[config.mk]
export PLATFORM = ihp-sg13g2
export DESIGN_NAME = fp_align_prep_flat
export DESIGN_NICKNAME = d
export VERILOG_FILES = /design/src/rtl/fp_align_prep_if.sv /design/src/rtl/fp_align_prep.sv /design/src/flat_wrapper.sv
export SDC_FILE = /design/constraint.sdc
export NUM_CORES = 1
export LEC_CHECK = 0
export ABC_AREA = 0
export BUFFER_PORTS_ARGS = -buffer_cell sg13g2_buf_1
export CORE_ASPECT_RATIO = 0.6
export CORE_MARGIN = 30
export CORE_UTILIZATION = 25
export CTS_CLUSTER_DIAMETER = 60
export CTS_CLUSTER_SIZE = 6
export DETAILED_ROUTE_END_ITERATION = 8
export GPL_TIMING_DRIVEN = 0
export PLACE_DENSITY = 0.38
export SETUP_SLACK_MARGIN = 0.1
export SLEW_MARGIN = 20
export SYNTH_ARGS = -nofsm -noshare
export SYNTH_HDL_FRONTEND = slang
export SYNTH_SLANG_ARGS = --single-unit
[constraint.sdc]
create_clock -name clk -period 2.3 [get_ports clk]
set_input_delay 0.115 -clock clk [delete_from_list [all_inputs] [get_ports clk]]
set_output_delay 0.115 -clock clk [all_outputs]
set_load 0.03 [all_outputs]
[src/rtl/fp_align_prep_if.sv]
// fp_align_prep_if: operand-pair input and aligned-pair output handshakes of the fp32 pre-alignment stage.
interface fp_align_prep_if;
    logic        in_valid;
    logic        in_ready;
    logic [31:0] op_a;
    logic [31:0] op_b;
    logic        sub;
    logic        out_valid;
    logic        out_ready;
    logic [23:0] big_man;
    logic [23:0] small_man;
    logic [4:0]  shamt;
    logic [7:0]  exp_out;
    logic        sign_out;
    logic        eff_sub;
    logic        is_nan;
    logic        is_inf;

    modport master (
        output in_valid, op_a, op_b, sub, out_ready,
        input  in_ready, out_valid, big_man, small_man, shamt, exp_out, sign_out, eff_sub, is_nan, is_inf
    );

    modport slave (
        input  in_valid, op_a, op_b, sub, out_ready,
        output in_ready, out_valid, big_man, small_man, shamt, exp_out, sign_out, eff_sub, is_nan, is_inf
    );
endinterface

[src/rtl/fp_align_prep.sv]
// fp_align_prep: two-stage fp32 adder pre-alignment; unpacks operands, orders them by magnitude
// and produces the saturated shift amount for the downstream mantissa shifter.
module fp_align_prep #(
    parameter int SHAMT_MAX = 31
) (
    input logic           clk,
    input logic           rst,
    fp_align_prep_if.slave bus
);
    localparam logic [7:0] LP_MAX = 8'(SHAMT_MAX);

    logic        r_v1, r_sa, r_sb, r_nan_a, r_nan_b, r_inf_a, r_inf_b;
    logic [7:0]  r_ea, r_eb;
    logic [23:0] r_ma, r_mb;
    logic        r_v2, r_sign, r_eff_sub, r_is_nan, r_is_inf;
    logic [23:0] r_big_man, r_small_man;
    logic [4:0]  r_shamt;
    logic [7:0]  r_exp;
    logic        w_adv1, w_adv2, w_a_big, w_eff_sub, w_nan, w_inf, w_sign;
    logic [7:0]  w_diff;
    logic [4:0]  w_shamt;

    always_comb begin
        w_adv2    = !r_v2 | bus.out_ready;
        w_adv1    = !r_v1 | w_adv2;
        w_a_big   = {r_ea, r_ma} >= {r_eb, r_mb};
        w_diff    = w_a_big ? r_ea - r_eb : r_eb - r_ea;
        w_shamt   = w_diff > LP_MAX ? LP_MAX[4:0] : w_diff[4:0];
        w_eff_sub = r_sa ^ r_sb;
        w_nan     = r_nan_a | r_nan_b | (r_inf_a & r_inf_b & w_eff_sub);
        w_inf     = !w_nan & (r_inf_a | r_inf_b);
        // A non-NaN pair of infinities always agrees in sign, so either Inf operand's sign is correct.
        w_sign    = w_inf ? (r_inf_a ? r_sa : r_sb) : (w_a_big ? r_sa : r_sb);
    end

    always_ff @(posedge clk) begin
        if (rst) begin
            r_v1    <= 1'b0;
            r_sa    <= 1'b0;
            r_sb    <= 1'b0;
            r_ea    <= 8'd0;
            r_eb    <= 8'd0;
            r_ma    <= 24'd0;
            r_mb    <= 24'd0;
            r_nan_a <= 1'b0;
            r_nan_b <= 1'b0;
            r_inf_a <= 1'b0;
            r_inf_b <= 1'b0;
        end else if (w_adv1) begin
            r_v1 <= bus.in_valid;
            if (bus.in_valid) begin
                r_sa    <= bus.op_a[31];
                r_sb    <= bus.op_b[31] ^ bus.sub;
                r_ea    <= bus.op_a[30:23] == 8'd0 ? 8'd1 : bus.op_a[30:23];
                r_eb    <= bus.op_b[30:23] == 8'd0 ? 8'd1 : bus.op_b[30:23];
                r_ma    <= {bus.op_a[30:23] != 8'd0, bus.op_a[22:0]};
                r_mb    <= {bus.op_b[30:23] != 8'd0, bus.op_b[22:0]};
                r_nan_a <= (&bus.op_a[30:23]) & (|bus.op_a[22:0]);
                r_nan_b <= (&bus.op_b[30:23]) & (|bus.op_b[22:0]);
                r_inf_a <= (&bus.op_a[30:23]) & ~(|bus.op_a[22:0]);
                r_inf_b <= (&bus.op_b[30:23]) & ~(|bus.op_b[22:0]);
            end
        end
    end

    always_ff @(posedge clk) begin
        if (rst) begin
            r_v2        <= 1'b0;
            r_big_man   <= 24'd0;
            r_small_man <= 24'd0;
            r_shamt     <= 5'd0;
            r_exp       <= 8'd0;
            r_sign      <= 1'b0;
            r_eff_sub   <= 1'b0;
            r_is_nan    <= 1'b0;
            r_is_inf    <= 1'b0;
        end else if (w_adv2) begin
            r_v2 <= r_v1;
            if (r_v1) begin
                r_big_man   <= w_a_big ? r_ma : r_mb;
                r_small_man <= w_a_big ? r_mb : r_ma;
                r_shamt     <= w_shamt;
                r_exp       <= w_a_big ? r_ea : r_eb;
                r_sign      <= w_sign;
                r_eff_sub   <= w_eff_sub;
                r_is_nan    <= w_nan;
                r_is_inf    <= w_inf;
            end
        end
    end

    assign bus.in_ready  = w_adv1;
    assign bus.out_valid = r_v2;
    assign bus.big_man   = r_big_man;
    assign bus.small_man = r_small_man;
    assign bus.shamt     = r_shamt;
    assign bus.exp_out   = r_exp;
    assign bus.sign_out  = r_sign;
    assign bus.eff_sub   = r_eff_sub;
    assign bus.is_nan    = r_is_nan;
    assign bus.is_inf    = r_is_inf;
endmodule
[src/flat_wrapper.sv]
// flat-port wrapper written by rule: the top's interface ports become plain ports
module fp_align_prep_flat 
#(
    parameter int SHAMT_MAX = 31
)
  (clk, rst, bus_in_valid, bus_op_a, bus_op_b, bus_sub, bus_out_ready, bus_in_ready, bus_out_valid, bus_big_man, bus_small_man, bus_shamt, bus_exp_out, bus_sign_out, bus_eff_sub, bus_is_nan, bus_is_inf);
  fp_align_prep_if bus_i ();
  input logic clk;
  input logic rst;
  input wire logic [$bits(bus_i.in_valid)-1:0] bus_in_valid;
  input wire logic [$bits(bus_i.op_a)-1:0] bus_op_a;
  input wire logic [$bits(bus_i.op_b)-1:0] bus_op_b;
  input wire logic [$bits(bus_i.sub)-1:0] bus_sub;
  input wire logic [$bits(bus_i.out_ready)-1:0] bus_out_ready;
  output wire logic [$bits(bus_i.in_ready)-1:0] bus_in_ready;
  output wire logic [$bits(bus_i.out_valid)-1:0] bus_out_valid;
  output wire logic [$bits(bus_i.big_man)-1:0] bus_big_man;
  output wire logic [$bits(bus_i.small_man)-1:0] bus_small_man;
  output wire logic [$bits(bus_i.shamt)-1:0] bus_shamt;
  output wire logic [$bits(bus_i.exp_out)-1:0] bus_exp_out;
  output wire logic [$bits(bus_i.sign_out)-1:0] bus_sign_out;
  output wire logic [$bits(bus_i.eff_sub)-1:0] bus_eff_sub;
  output wire logic [$bits(bus_i.is_nan)-1:0] bus_is_nan;
  output wire logic [$bits(bus_i.is_inf)-1:0] bus_is_inf;
  assign bus_i.in_valid = bus_in_valid;
  assign bus_i.op_a = bus_op_a;
  assign bus_i.op_b = bus_op_b;
  assign bus_i.sub = bus_sub;
  assign bus_i.out_ready = bus_out_ready;
  assign bus_in_ready = bus_i.in_ready;
  assign bus_out_valid = bus_i.out_valid;
  assign bus_big_man = bus_i.big_man;
  assign bus_small_man = bus_i.small_man;
  assign bus_shamt = bus_i.shamt;
  assign bus_exp_out = bus_i.exp_out;
  assign bus_sign_out = bus_i.sign_out;
  assign bus_eff_sub = bus_i.eff_sub;
  assign bus_is_nan = bus_i.is_nan;
  assign bus_is_inf = bus_i.is_inf;
  fp_align_prep #(.SHAMT_MAX(SHAMT_MAX)) u_core (.clk(clk), .rst(rst), .bus(bus_i));
endmodule
==> summary.md, run 1 <==
| Metric | Value |
|---|---|
| H-tree depth | 5 |
| # diodes | 0 |
| Synth top area share | 47.9% |
| Top_reg_cell synth | dfrbpq_1 |
| Layout cell share with drive strength beyond 1 | approximately 8% |
| Total CTS buffers | around 50 |
| Placed inst area | 0.0163 mm² |
| Ranking of synthesized cells by area | dfrbpq_1 48%, nand2_1 8.4%, nor2_1 7.7% |
| Crit path launch type | register |
| Top post-synthesis cells by count | 163 x nand2_1, 149 x nor2_1, 137 x dfrbpq_1, 79 x a21oi_1, 68 x nor3_1 |
| Hold Path Origin | bus_op_b[26] |
| Final worst setup slack | -80.3 ps |
| CP endpoint kind | register |
| Number of cells on the critical path | 27 |
| Max-Cap Viols | 0 |
| Vias per cell | 5.37 |
| Post-synthesis sequential area ratio | 47.9% |
| Status | finished with violations |
| Crit path DAT | 2530 ps |
| Post-route design area | 0.0198 mm² |
| Area grow syn2layout | 41.7% |
| Total track usage | 6.85% |
| RSZ-0062 raised after global routing | yes |
| WL final | 46100 µm |
| Largest vdd supply drop | 7260 µV |
| Die span in y | 243 µm |
| Detailed-route wire length per cell | 33.3 µm |
| Final Slew Violations | 0 |
| Post-layout net count | 1445 |
| Detail Placement HPWL | roughly 38000 µm |
| Clock Latency Late Sink | approximately 300 ps |
| Launching point of the worst reg2reg path | u_core.r_ea[7] |
| Initial antenna violation count | 0 |
| Tap cells | 0 |
| Worst R2R Path Depth | 27 |
| Slowest cell delay on critical path | 170 ps |
| Clock sinks | ~140 |
| Number of global-route vias before repair | 8158 |
| Final hold slack | 27.9 ps |
| CP startpoint | u_core.r_ea[7] |
| Setup violations, final | 5 |
| Starting DRT DRC Count | 278 |
| WP buf/inv | 22 |
| Yosys warns | 1 |
| Synth Area per Inst | between 15 and 20 µm² |
| CP endpoint | u_core.bus.shamt[3] |
| Worst min-delay path category | in2reg |
| Post-route ant nets | 0 |
| Post-layout util | 35.8% |
| Drt first pass iters | 4 |
| Worst R2R End | u_core.bus.shamt[3] |
| Critical-path maximum fanout | 5 |
| Max Root-Sink Buffers | 3 |
| CP Class | reg2reg |
| Relative slew slack | 82.9% |
| FP Rows | 48 |
| Yosys top cell by area | dfrbpq_1 |
| Cell family with most CP delay | buffers and inverters |
| Root Buffer | buf_16 |
| Period Utilization, post-route | 103% |
| Mapped Area | 0.0140 mm² |
| Slew @ Worst Pin | 429 ps |
| Fin crit period | 2380 ps |
| Pins over their fanout limit | 1 |
| Crit-path slowest cell | dfrbpq_1 |
| Via count | 7430 |
| Final GP Congestion | 0.485 |
| Unique masters post-synth | 35 |
| Post-route DRC | 0 |
| Global-route wire length before repair | between 60000 and 70000 µm |
| Seq cells post-synth | approximately 140 |
| Cells after Synth | approximately 930 |
| Fin. Hold Viols | 0 |
| Max Clk Rate | 420 MHz |
| Req. time, crit path | 2450 ps |
| Max Clock Skew | about 5.2 ps |
| FF-to-FF setup slack | -80 ps |
| CTS tree | built |
| Reg clk slew, reported paths | 20 ps |
| Core Area | between 0.05 and 0.06 mm² |
| Starting density of the core | 25.3% |
| Cell with the most instances after synthesis | nand2_1 |
| Failing checks | max-fanout violations, negative setup slack |
| Largest net degree at the start of global routing | 17 |
| Power density over the cells | around 450 mW/mm² |
| Die Wd | about 370 µm |
| Cell leakage power | 2.32 µW |
| Total gr overflow | 0 |
| Die area | just under 0.09 mm² |
| # port buffers | 134 |
| Cell mode on critical path | buf_1 |
| I/O pins | around 140 |
worst register-to-register path, stage delays in order, from the launching register on:
cell,delay (ps)
dfrbpq_1,170
buf_8,80
buf_8,70
xnor2_1,100
buf_1,80
buf_1,60
buf_1,70
buf_1,70
buf_1,70
buf_1,70
buf_2,70
buf_1,60
buf_1,70
buf_1,70
buf_1,70
buf_1,60
buf_1,60
buf_1,60
buf_2,80
buf_2,70
buf_1,60
buf_1,60
buf_1,60
buf_1,60
a21o_1,100
o21ai_1,130
a21oi_2,100
a221oi_1,160
layout by cell type, fill, tap and decap left out, types with 9 or more instances in the layout:
cell type and instances:
a21oi_1 79, nand2b_1 26, nor4_1 14, tiehi 137
dlygate4sd3_1 42, nor3_1 68, a21o_1 10, nor2b_1 17
nor2_1 143, buf_1 252, nand4_1 10, nand2_1 162
a22oi_1 11, o21ai_1 37, buf_4 9, xnor2_1 13
a221oi_1 13, buf_8 20, dfrbpq_1 129, inv_1 39
buf_16 50, mux2_1 43
cell type report:
cell class / count / area, µm²
fill: 3692 / 35500
sequential: 137 / 6730
multi-input combinational: 688 / 6450
timing repair buffer: 264 / 2480
clock buffer: 49 / 2220
tie: 137 / 994
buffer: 68 / 755
inverter: 31 / 171
clock inverter: 9 / 49.0
power breakdown:
group	internal, µW	switching, µW
combinational	589	692
sequential	3410	70.2
clock	3090	1110
total	7090	1870
worst min path at each step:
stage	end	cells past startpoint
6_report	u_core.r_eb[3]	3
5_1_grt	u_core.bus.big_man[12]	2
4_1_cts	u_core.r_eb[3]	3
3_5_place_dp	u_core.bus.big_man[8]	2
3_3_place_gp	u_core.bus.shamt[0]	2
2_1_floorplan	u_core.r_v1	2
stage by stage:
stage          cells  worst slack, ps  power (µW)  TNS [ps]
6_report        1383            -80.3        8960      -311
3_5_place_dp    1247             -534        4610    -17720
5_1_grt         1383             -165        9260      -731
2_1_floorplan   1061              631        4200         0
4_1_cts         1376             97.2        8950         0
3_3_place_gp    1195             30.1        4560         0
cells by family (layout without fill, tap and decap cells):
kind of cell,Yosys count,after routing,synth area share (%)
xor gates and xnor gates,17,17,1.76
muxes,44,44,5.70
DFF,137,137,47.9
other,1,137,0.0518
and+or+nand+nor,476,476,27.5
AOI/OAI and AO/OA,151,151,10.7
buffers and inverters,99,421,6.31
state kept, by name, summed over array words and instances, names as in the netlist, 5 cells and up:
| name | cells |
|---|---|
| u_core.r_ea | 8 |
| u_core.bus.big_man | 24 |
| u_core.r_ma | 24 |
| u_core.bus.small_man | 24 |
| u_core.bus.shamt | 5 |
| u_core.r_mb | 24 |
| u_core.r_eb | 8 |
| u_core.bus.exp_out | 8 |
per-layer routing:
layer   wire, µm  part of all wire (%)  track usage [%]
Metal2     22100                    48             14.4
Metal3     23600                    51             13.1
Metal4       411                  0.89                0
Metal5         6                 0.013                0
what timing repair did:
action | 4_1_cts | 5_1_grt
pin swaps | 11 | 9
hold buffers | 42 | 0
setup buffers | 29 | 7
endpoints found under the setup margin | 53 | 48
gates resized for setup | 29 | 28
endpoints found under the hold margin | 42 | 0
Power figures use the tool's default switching activity.
==> run 2: changes to the inputs <==
--- a/config.mk
+++ b/config.mk
@@ -16,6 +16,7 @@
 export GPL_TIMING_DRIVEN = 0
 export PLACE_DENSITY = 0.38
 export SETUP_SLACK_MARGIN = 0.1
+export SKIP_LAST_GASP = 1
 export SLEW_MARGIN = 20
 export SYNTH_ARGS = -nofsm -noshare
 export SYNTH_HDL_FRONTEND = slang
==> run 2 against run 1 <==
- the flow still finishes with violations (max-fanout violations, negative setup slack)
- hold slack hardly changed
- combinational power barely moved
- sequential cell count is the same
- sequential power is essentially flat
- routed wire length about the same
- global-route usage stayed put
- final cell count unchanged
- register-to-register slack barely moved
- critical path depth unchanged
==> summary.md, run 2 (synthesized netlist as in run 1, its figures left out) <==
| Metric | Value |
|---|---|
| Status | finished with violations |
| Failing checks | max-fanout violations, negative setup slack |
| Final worst setup slack | -80.3 ps (+0.0344 ps) |
| Max-Cap Viols | 0 (unchanged) |
| I/O pins | 136 (unchanged) |
| Root Buffer | buf_16 |
| Vias per cell | 5.36 (-0.16%) |
| Max Root-Sink Buffers | 3 (unchanged) |
| Crit path DAT | 2530 ps (about the same) |
| Setup TNS | -311 ps (+0.202 ps) |
| Relative slew slack | 82.9% (about the same) |
| Post-route DRC | 0 (unchanged) |
| Post-route ant nets | 0 (unchanged) |
| Critical-path maximum fanout | 5 (unchanged) |
| Period Utilization, post-route | 103% (about the same) |
| Max Clk Rate | 420 MHz (about the same) |
| Initial antenna violation count | 0 (unchanged) |
| FP Rows | 48 (unchanged) |
| Post-layout net count | 1445 (unchanged) |
| Clock sinks | 137 (unchanged) |
| CTS tree | built |
| Crit path launch type | register |
| Pins over their fanout limit | 1 (unchanged) |
| Area grow syn2layout | 41.7% (about the same) |
| Req. time, crit path | 2450 ps (about the same) |
| Total CTS buffers | 49 (unchanged) |
| Placed inst area | 0.0163 mm² (unchanged) |
| Clock Latency Late Sink | 300 ps (about the same) |
| Post-route design area | 0.0198 mm² (about the same) |
| Multi-input gate area | 0.00645 mm² (unchanged) |
| Largest vdd supply drop | 7270 µV (about the same) |
| Starting DRT DRC Count | 270 (-2.9%) |
| Max Clock Skew | 4.86 ps (-0.377 ps) |
| Setup violations, final | 5 (unchanged) |
| Starting density of the core | 25.3% (unchanged) |
| Die Wd | 366 µm (unchanged) |
| CP endpoint kind | register |
| Largest net degree at the start of global routing | 17 (unchanged) |
| Worst min-delay path category | in2reg |
| # port buffers | 134 (unchanged) |
| FILL cells | 3691 (-0.027%) |
| Commonest non-fill, non-tap cell in the layout | buf_1 |
| Total gr overflow | 0 (unchanged) |
| # diodes | 0 (unchanged) |
| WL final | 46100 µm (about the same) |
| Final GP Congestion | 0.485 (unchanged) |
| Detailed-route wire length per cell | 33.3 µm (about the same) |
| Total track usage | 6.85% (unchanged) |
| RSZ-0062 raised after global routing | yes |
| Number of global-route vias before repair | 8158 (unchanged) |
| Fin crit period | 2380 ps (-0.0344 ps) |
| FF/Latch Area | 0.00673 mm² (unchanged) |
| Most frequent cells in the layout | 253 x buf_1, 162 x nand2_1, 143 x nor2_1 |
| Fin. Hold Viols | 0 (unchanged) |
| Slew @ Worst Pin | 429 ps (+0.0818 ps) |
| Drt first pass iters | 4 (unchanged) |
| Layout cell share with drive strength beyond 1 | 8.17% (-0.072 points) |
| CP Class | reg2reg |
| Detail Placement HPWL | 38300 µm (unchanged) |
| Power density over the cells | 452 mW/mm² (about the same) |
| Cell leakage power | 2.33 µW (about the same) |
| H-tree depth | 5 (unchanged) |
| Tap cells | 0 (unchanged) |
| Die span in y | 243 µm (unchanged) |
| Die area | 0.0890 mm² (unchanged) |
| Reg clk slew, reported paths | 20 ps (about the same) |
| Via count | 7418 (-0.16%) |
| Final Slew Violations | 0 (unchanged) |
| Core Area | 0.0554 mm² (unchanged) |
| Global-route wire length before repair | 65500 µm (unchanged) |
-- run 2: where the power goes --
part           switching, µW  internal (µW)
Combinational            691            588
Sequential              70.0           3410
Clock                   1110           3090
-- run 2: final cells by class --
| cell class | instances | share of cell area [%] |
|---|---|---|
| Inverter | 31 | 0.859 |
| Buffer | 68 | 3.80 |
| Timing Repair Buffer | 264 | 12.5 |
| Multi-Input combinational cell | 688 | 32.5 |
| Clock buffer | 49 | 11.2 |
| Sequential cell | 137 | 33.9 |
| Tie cell | 137 | 5.01 |
| Clock inverter | 9 | 0.247 |
-- run 2: critical path, stage by stage, from the launching register on --
cell and delay (ps):
dfrbpq_1 170, buf_8 80, buf_8 70, xnor2_1 100, buf_1 80, buf_1 60, buf_1 70, buf_1 70
buf_1 70, buf_1 70, buf_2 70, buf_1 60, buf_1 70, buf_1 70, buf_1 70, buf_1 60
buf_1 60, buf_1 70, buf_2 70, buf_1 70, buf_1 60, buf_1 60, buf_1 60, buf_1 60
a21o_1 100, o21ai_1 140, a21oi_2 100, a221oi_1 160
-- run 2: worst paths after layout --
path | slack, ps | depth (start not counted) | start | endpoint
setup reg to reg | -80 | 27 | u_core.r_ea[7] | u_core.bus.shamt[3]
setup / recovery | -80 | 27 | u_core.r_ea[7] | u_core.bus.shamt[3]
hold reg to reg | 300 | 2 | u_core.bus.big_man[4] | u_core.bus.big_man[4]
hold / removal | 30 | 3 | bus_op_b[26] | u_core.r_eb[3]
-- run 2: routing by layer --
layer / track usage, % / vias to the layer above / routed length, µm
Metal2: 14.4 / 3342 / 22100
Metal4: 0 / 4 / 397
Metal5: 0 / - / 11
Metal1: - / 3989 / -
Metal3: 13.1 / 83 / 23600
-- run 2: stage by stage --
stage	worst slack (ps)	cells	total power (µW)	hold WS, ps	utilization [%]
floorplan	631	1061	4200	218	-
global placement	30.1	1195	4560	300	28.8
detailed placement	-534	1247	4610	302	29.5
CTS	97.2	1376	8950	0.880	35.5
global route	-162	1383	9260	6.88	35.8
finish	-80.3	1383	8960	27.5	35.8
-- run 2: timing repair --
item	CTS	global route
gates resized for setup	29	27
setup buffers	29	7
endpoints found under the setup margin	53	48
hold buffers	42	0
endpoints found under the hold margin	42	0
pin swaps	11	9
==> run 3: changes to the inputs <==
--- a/config.mk
+++ b/config.mk
@@ -14,7 +14,6 @@
 export CTS_CLUSTER_SIZE = 6
 export DETAILED_ROUTE_END_ITERATION = 8
 export GPL_TIMING_DRIVEN = 0
-export PLACE_DENSITY = 0.38
 export SETUP_SLACK_MARGIN = 0.1
 export SKIP_LAST_GASP = 1
 export SLEW_MARGIN = 20
==> run 3 against run 2 <==
- the flow finishes with violations (max-fanout violations)
- global-route usage shrank 0.58 points
- design area shrank 2.4%
- fmax grew 14%
- final cell count shrank 2.8%
- hold slack lost 3.2 ps
- clock power is essentially flat
- sequential power is essentially flat
- core utilization shrank 0.85 points
- count of clock-buffer cells in the layout is the same
==> summary.md, run 3 (synthesized netlist as in run 1, its figures left out) <==
| Metric | Value |
|---|---|
| Clock sinks | 137 (unchanged) |
| FP Rows | 48 (unchanged) |
| Fin. Hold Viols | 0 (unchanged) |
| I/O pins | 136 (unchanged) |
| Die span in y | 243 µm (unchanged) |
| Total gr overflow | 0 (unchanged) |
| Number of global-route vias before repair | 7694 (-5.7%) |
| Cell mode on critical path | buf_8 |
| Placed inst area | 0.0163 mm² (unchanged) |
| NetSw | 1870 µW (about the same) |
| Setup violations, final | 0 (-5) |
| Pre-CTS WS | -423 ps (+111 ps) |
| Post-route ant nets | 0 (unchanged) |
| Crit path launch type | register |
| Largest net degree at the start of global routing | 17 (unchanged) |
| Relative slew slack | 79.1% (-3.8 points) |
| Largest vdd supply drop | 10400 µV (+43%) |
| Slowest cell delay on critical path | 200 ps (+30 ps) |
| Max Clk Rate | 481 MHz (+14%) |
| Post-route DRC | 0 (unchanged) |
| Core Area | 0.0554 mm² (unchanged) |
| Clk pwr share | 47.5% (+0.6 points) |
| Final hold slack | 24.3 ps (-3.22 ps) |
| Max Clock Skew | 8.43 ps (+3.57 ps) |
| Starting density of the core | 25.3% (unchanged) |
| Initial antenna violation count | 0 (unchanged) |
| Power density over the cells | 460 mW/mm² (+1.9%) |
| # diodes | 0 (unchanged) |
| Total CTS buffers | 49 (unchanged) |
| Cell leakage power | 2.37 µW (+1.9%) |
| Max-Cap Viols | 0 (unchanged) |
| Layout cell share with drive strength beyond 1 | 8.18% (+0.014 points) |
| RSZ-0062 raised after global routing | no |
| Drt first pass iters | 4 (unchanged) |
| Post-route design area | 0.0194 mm² (-2.4%) |
| Total track usage | 6.27% (-0.58 points) |
| Worst R2R End | u_core.bus.exp_out[5] |
| Pins over their fanout limit | 1 (unchanged) |
| Most frequent cells in the layout | 232 x buf_1, 163 x nand2_1, 148 x nor2_1 |
| Root Buffer | buf_16 |
| Final GP Congestion | 0.494 (+1.9%) |
| CP endpoint | u_core.bus.exp_out[5] |
| Req. time, crit path | 2440 ps (about the same) |
| # port buffers | 134 (unchanged) |
| Worst min-delay path category | in2reg |
| Failing checks | max-fanout violations |
| CP startpoint | u_core.r_eb[4] |
| H-tree depth | 5 (unchanged) |
| Period Utilization, post-route | 90.4% (-13 points) |
| Critical path cell sequence | buf_4, xnor2_1, nand4_1, nor2b_1, a22oi_1, buf_2, and2_1, a22oi_1, buf_8, buf_8, buf_8, buf_8, buf_4, nand2_1, o21ai_1, nor2_1, nor3_1 |
| Critical-path maximum fanout | 8 (+3) |
| Hold Path Origin | bus_op_b[7] |
| Vias per cell | 5.64 (+5.2%) |
| Sequential power share | 39.0% (+0.2 points) |
| Status | finished with violations |
| Detailed-route wire length per cell | 32.1 µm (-3.7%) |
| Die area | 0.0890 mm² (unchanged) |
| Via count | 7581 (+2.2%) |
| WL final | 43200 µm (-6.4%) |
| Global-route wire length before repair | 61200 µm (-6.5%) |
| Commonest non-fill, non-tap cell in the layout | buf_1 |
| CTS tree | built |
| Reg clk slew, reported paths | 20 ps (about the same) |
| Max Root-Sink Buffers | 3 (unchanged) |
| Post-layout net count | 1406 (-2.7%) |
| Launching point of the worst reg2reg path | u_core.r_eb[4] |
| Final worst setup slack | 221 ps (+301 ps) |
| CP endpoint kind | register |
| Crit path DAT | 2220 ps (-310 ps) |
| Detail Placement HPWL | 35300 µm (-7.9%) |
| Crit-path slowest cell | nand4_1 |
| Starting DRT DRC Count | 462 (+71%) |
| Slew @ Worst Pin | 525 ps (+95.9 ps) |
| Sw Share | 21.0% (+0.095 points) |
| FF-to-FF setup slack | 220 ps (+300 ps) |
| Clock Latency Late Sink | 290 ps (about the same) |
| Internal power | 7050 µW (-0.62%) |
| Die Wd | 366 µm (unchanged) |
| CP Class | reg2reg |
| Post-layout util | 35.0% (-0.85 points) |
| Logic pwr share | 13.5% (-0.8 points) |
| Tap cells | 0 (unchanged) |
| Area grow syn2layout | 38.3% |
| Worst R2R Path Depth | 17 (-37%) |
| Fin crit period | 2080 ps (-301 ps) |
| Final Slew Violations | 0 (unchanged) |
-- run 3: changes by cell type in the layout (fill, tap and decap cells not counted), sizes merged --
cell	delta
dlygate4sd3	-15
buf	-24
-- run 3: area by class of cell --
type / instances / area, µm²
fill: 3587 / 36000
tie: 137 / 994
multi-input combinational: 688 / 6440
timing repair buffer: 225 / 2000
buffer: 68 / 760
inverter: 31 / 174
sequential: 137 / 6730
clock buffer: 49 / 2220
clock inverter: 9 / 49.0
-- run 3: how the worst min path moves through the flow --
| stage | endpoint | slack, ps | cells after the start |
|---|---|---|---|
| floorplan | u_core.r_v1 | 220 | 2 |
| global placement | u_core.bus.big_man[5] | 290 | 2 |
| detailed placement | u_core.r_sa | 290 | 3 |
| CTS | u_core.bus.big_man[12] | 0.2 | 2 |
| global route | u_core.r_mb[8] | 3 | 3 |
| finish | u_core.r_mb[7] | 20 | 3 |
-- run 3: layer usage --
metal   vias up  track usage, %  wire [µm]
Metal5        -               0          0
Metal3      218            10.3      19400
Metal1     3910               -          -
Metal4        0           0.177       1230
Metal2     3453            15.1      22600
-- run 3: through the flow --
step                power (µW)  instances  TNS, ps
floorplan                 4200       1061        0
global placement          4510       1195        0
detailed placement        4580       1247   -13170
CTS                       8880       1337        0
global route              9170       1344        0
finish                    8920       1344        0
-- run 3: critical path, delay by kind of cell, from the launching register on --
family,cells,cell delay (ps)
buffers and inverters,7,720
flip-flops,1,170
XOR/XNOR,1,180
AND/OR/NAND/NOR,6,600
AO/OA/AOI/OAI,3,270
-- run 3: repair_timing --
| action | CTS | global route |
|---|---|---|
| setup buffers | 5 | 7 |
| hold buffers | 27 | 0 |
| pin swaps | 6 | 15 |
| endpoints found under the hold margin | 27 | 0 |
| endpoints found under the setup margin | 53 | 44 |
| gates resized for setup | 16 | 35 |
-- run 3: power groups by stage --
| stage | Combinational, µW | Clock, µW | Sequential [µW] |
|---|---|---|---|
| finish | 1200 | 4230 | 3480 |
| global route | 1310 | 4360 | 3490 |
| CTS | 1150 | 4250 | 3480 |
| detailed placement | 1080 | 0 | 3500 |
| global placement | 1010 | 0 | 3490 |
| floorplan | 650 | 0 | 3550 |
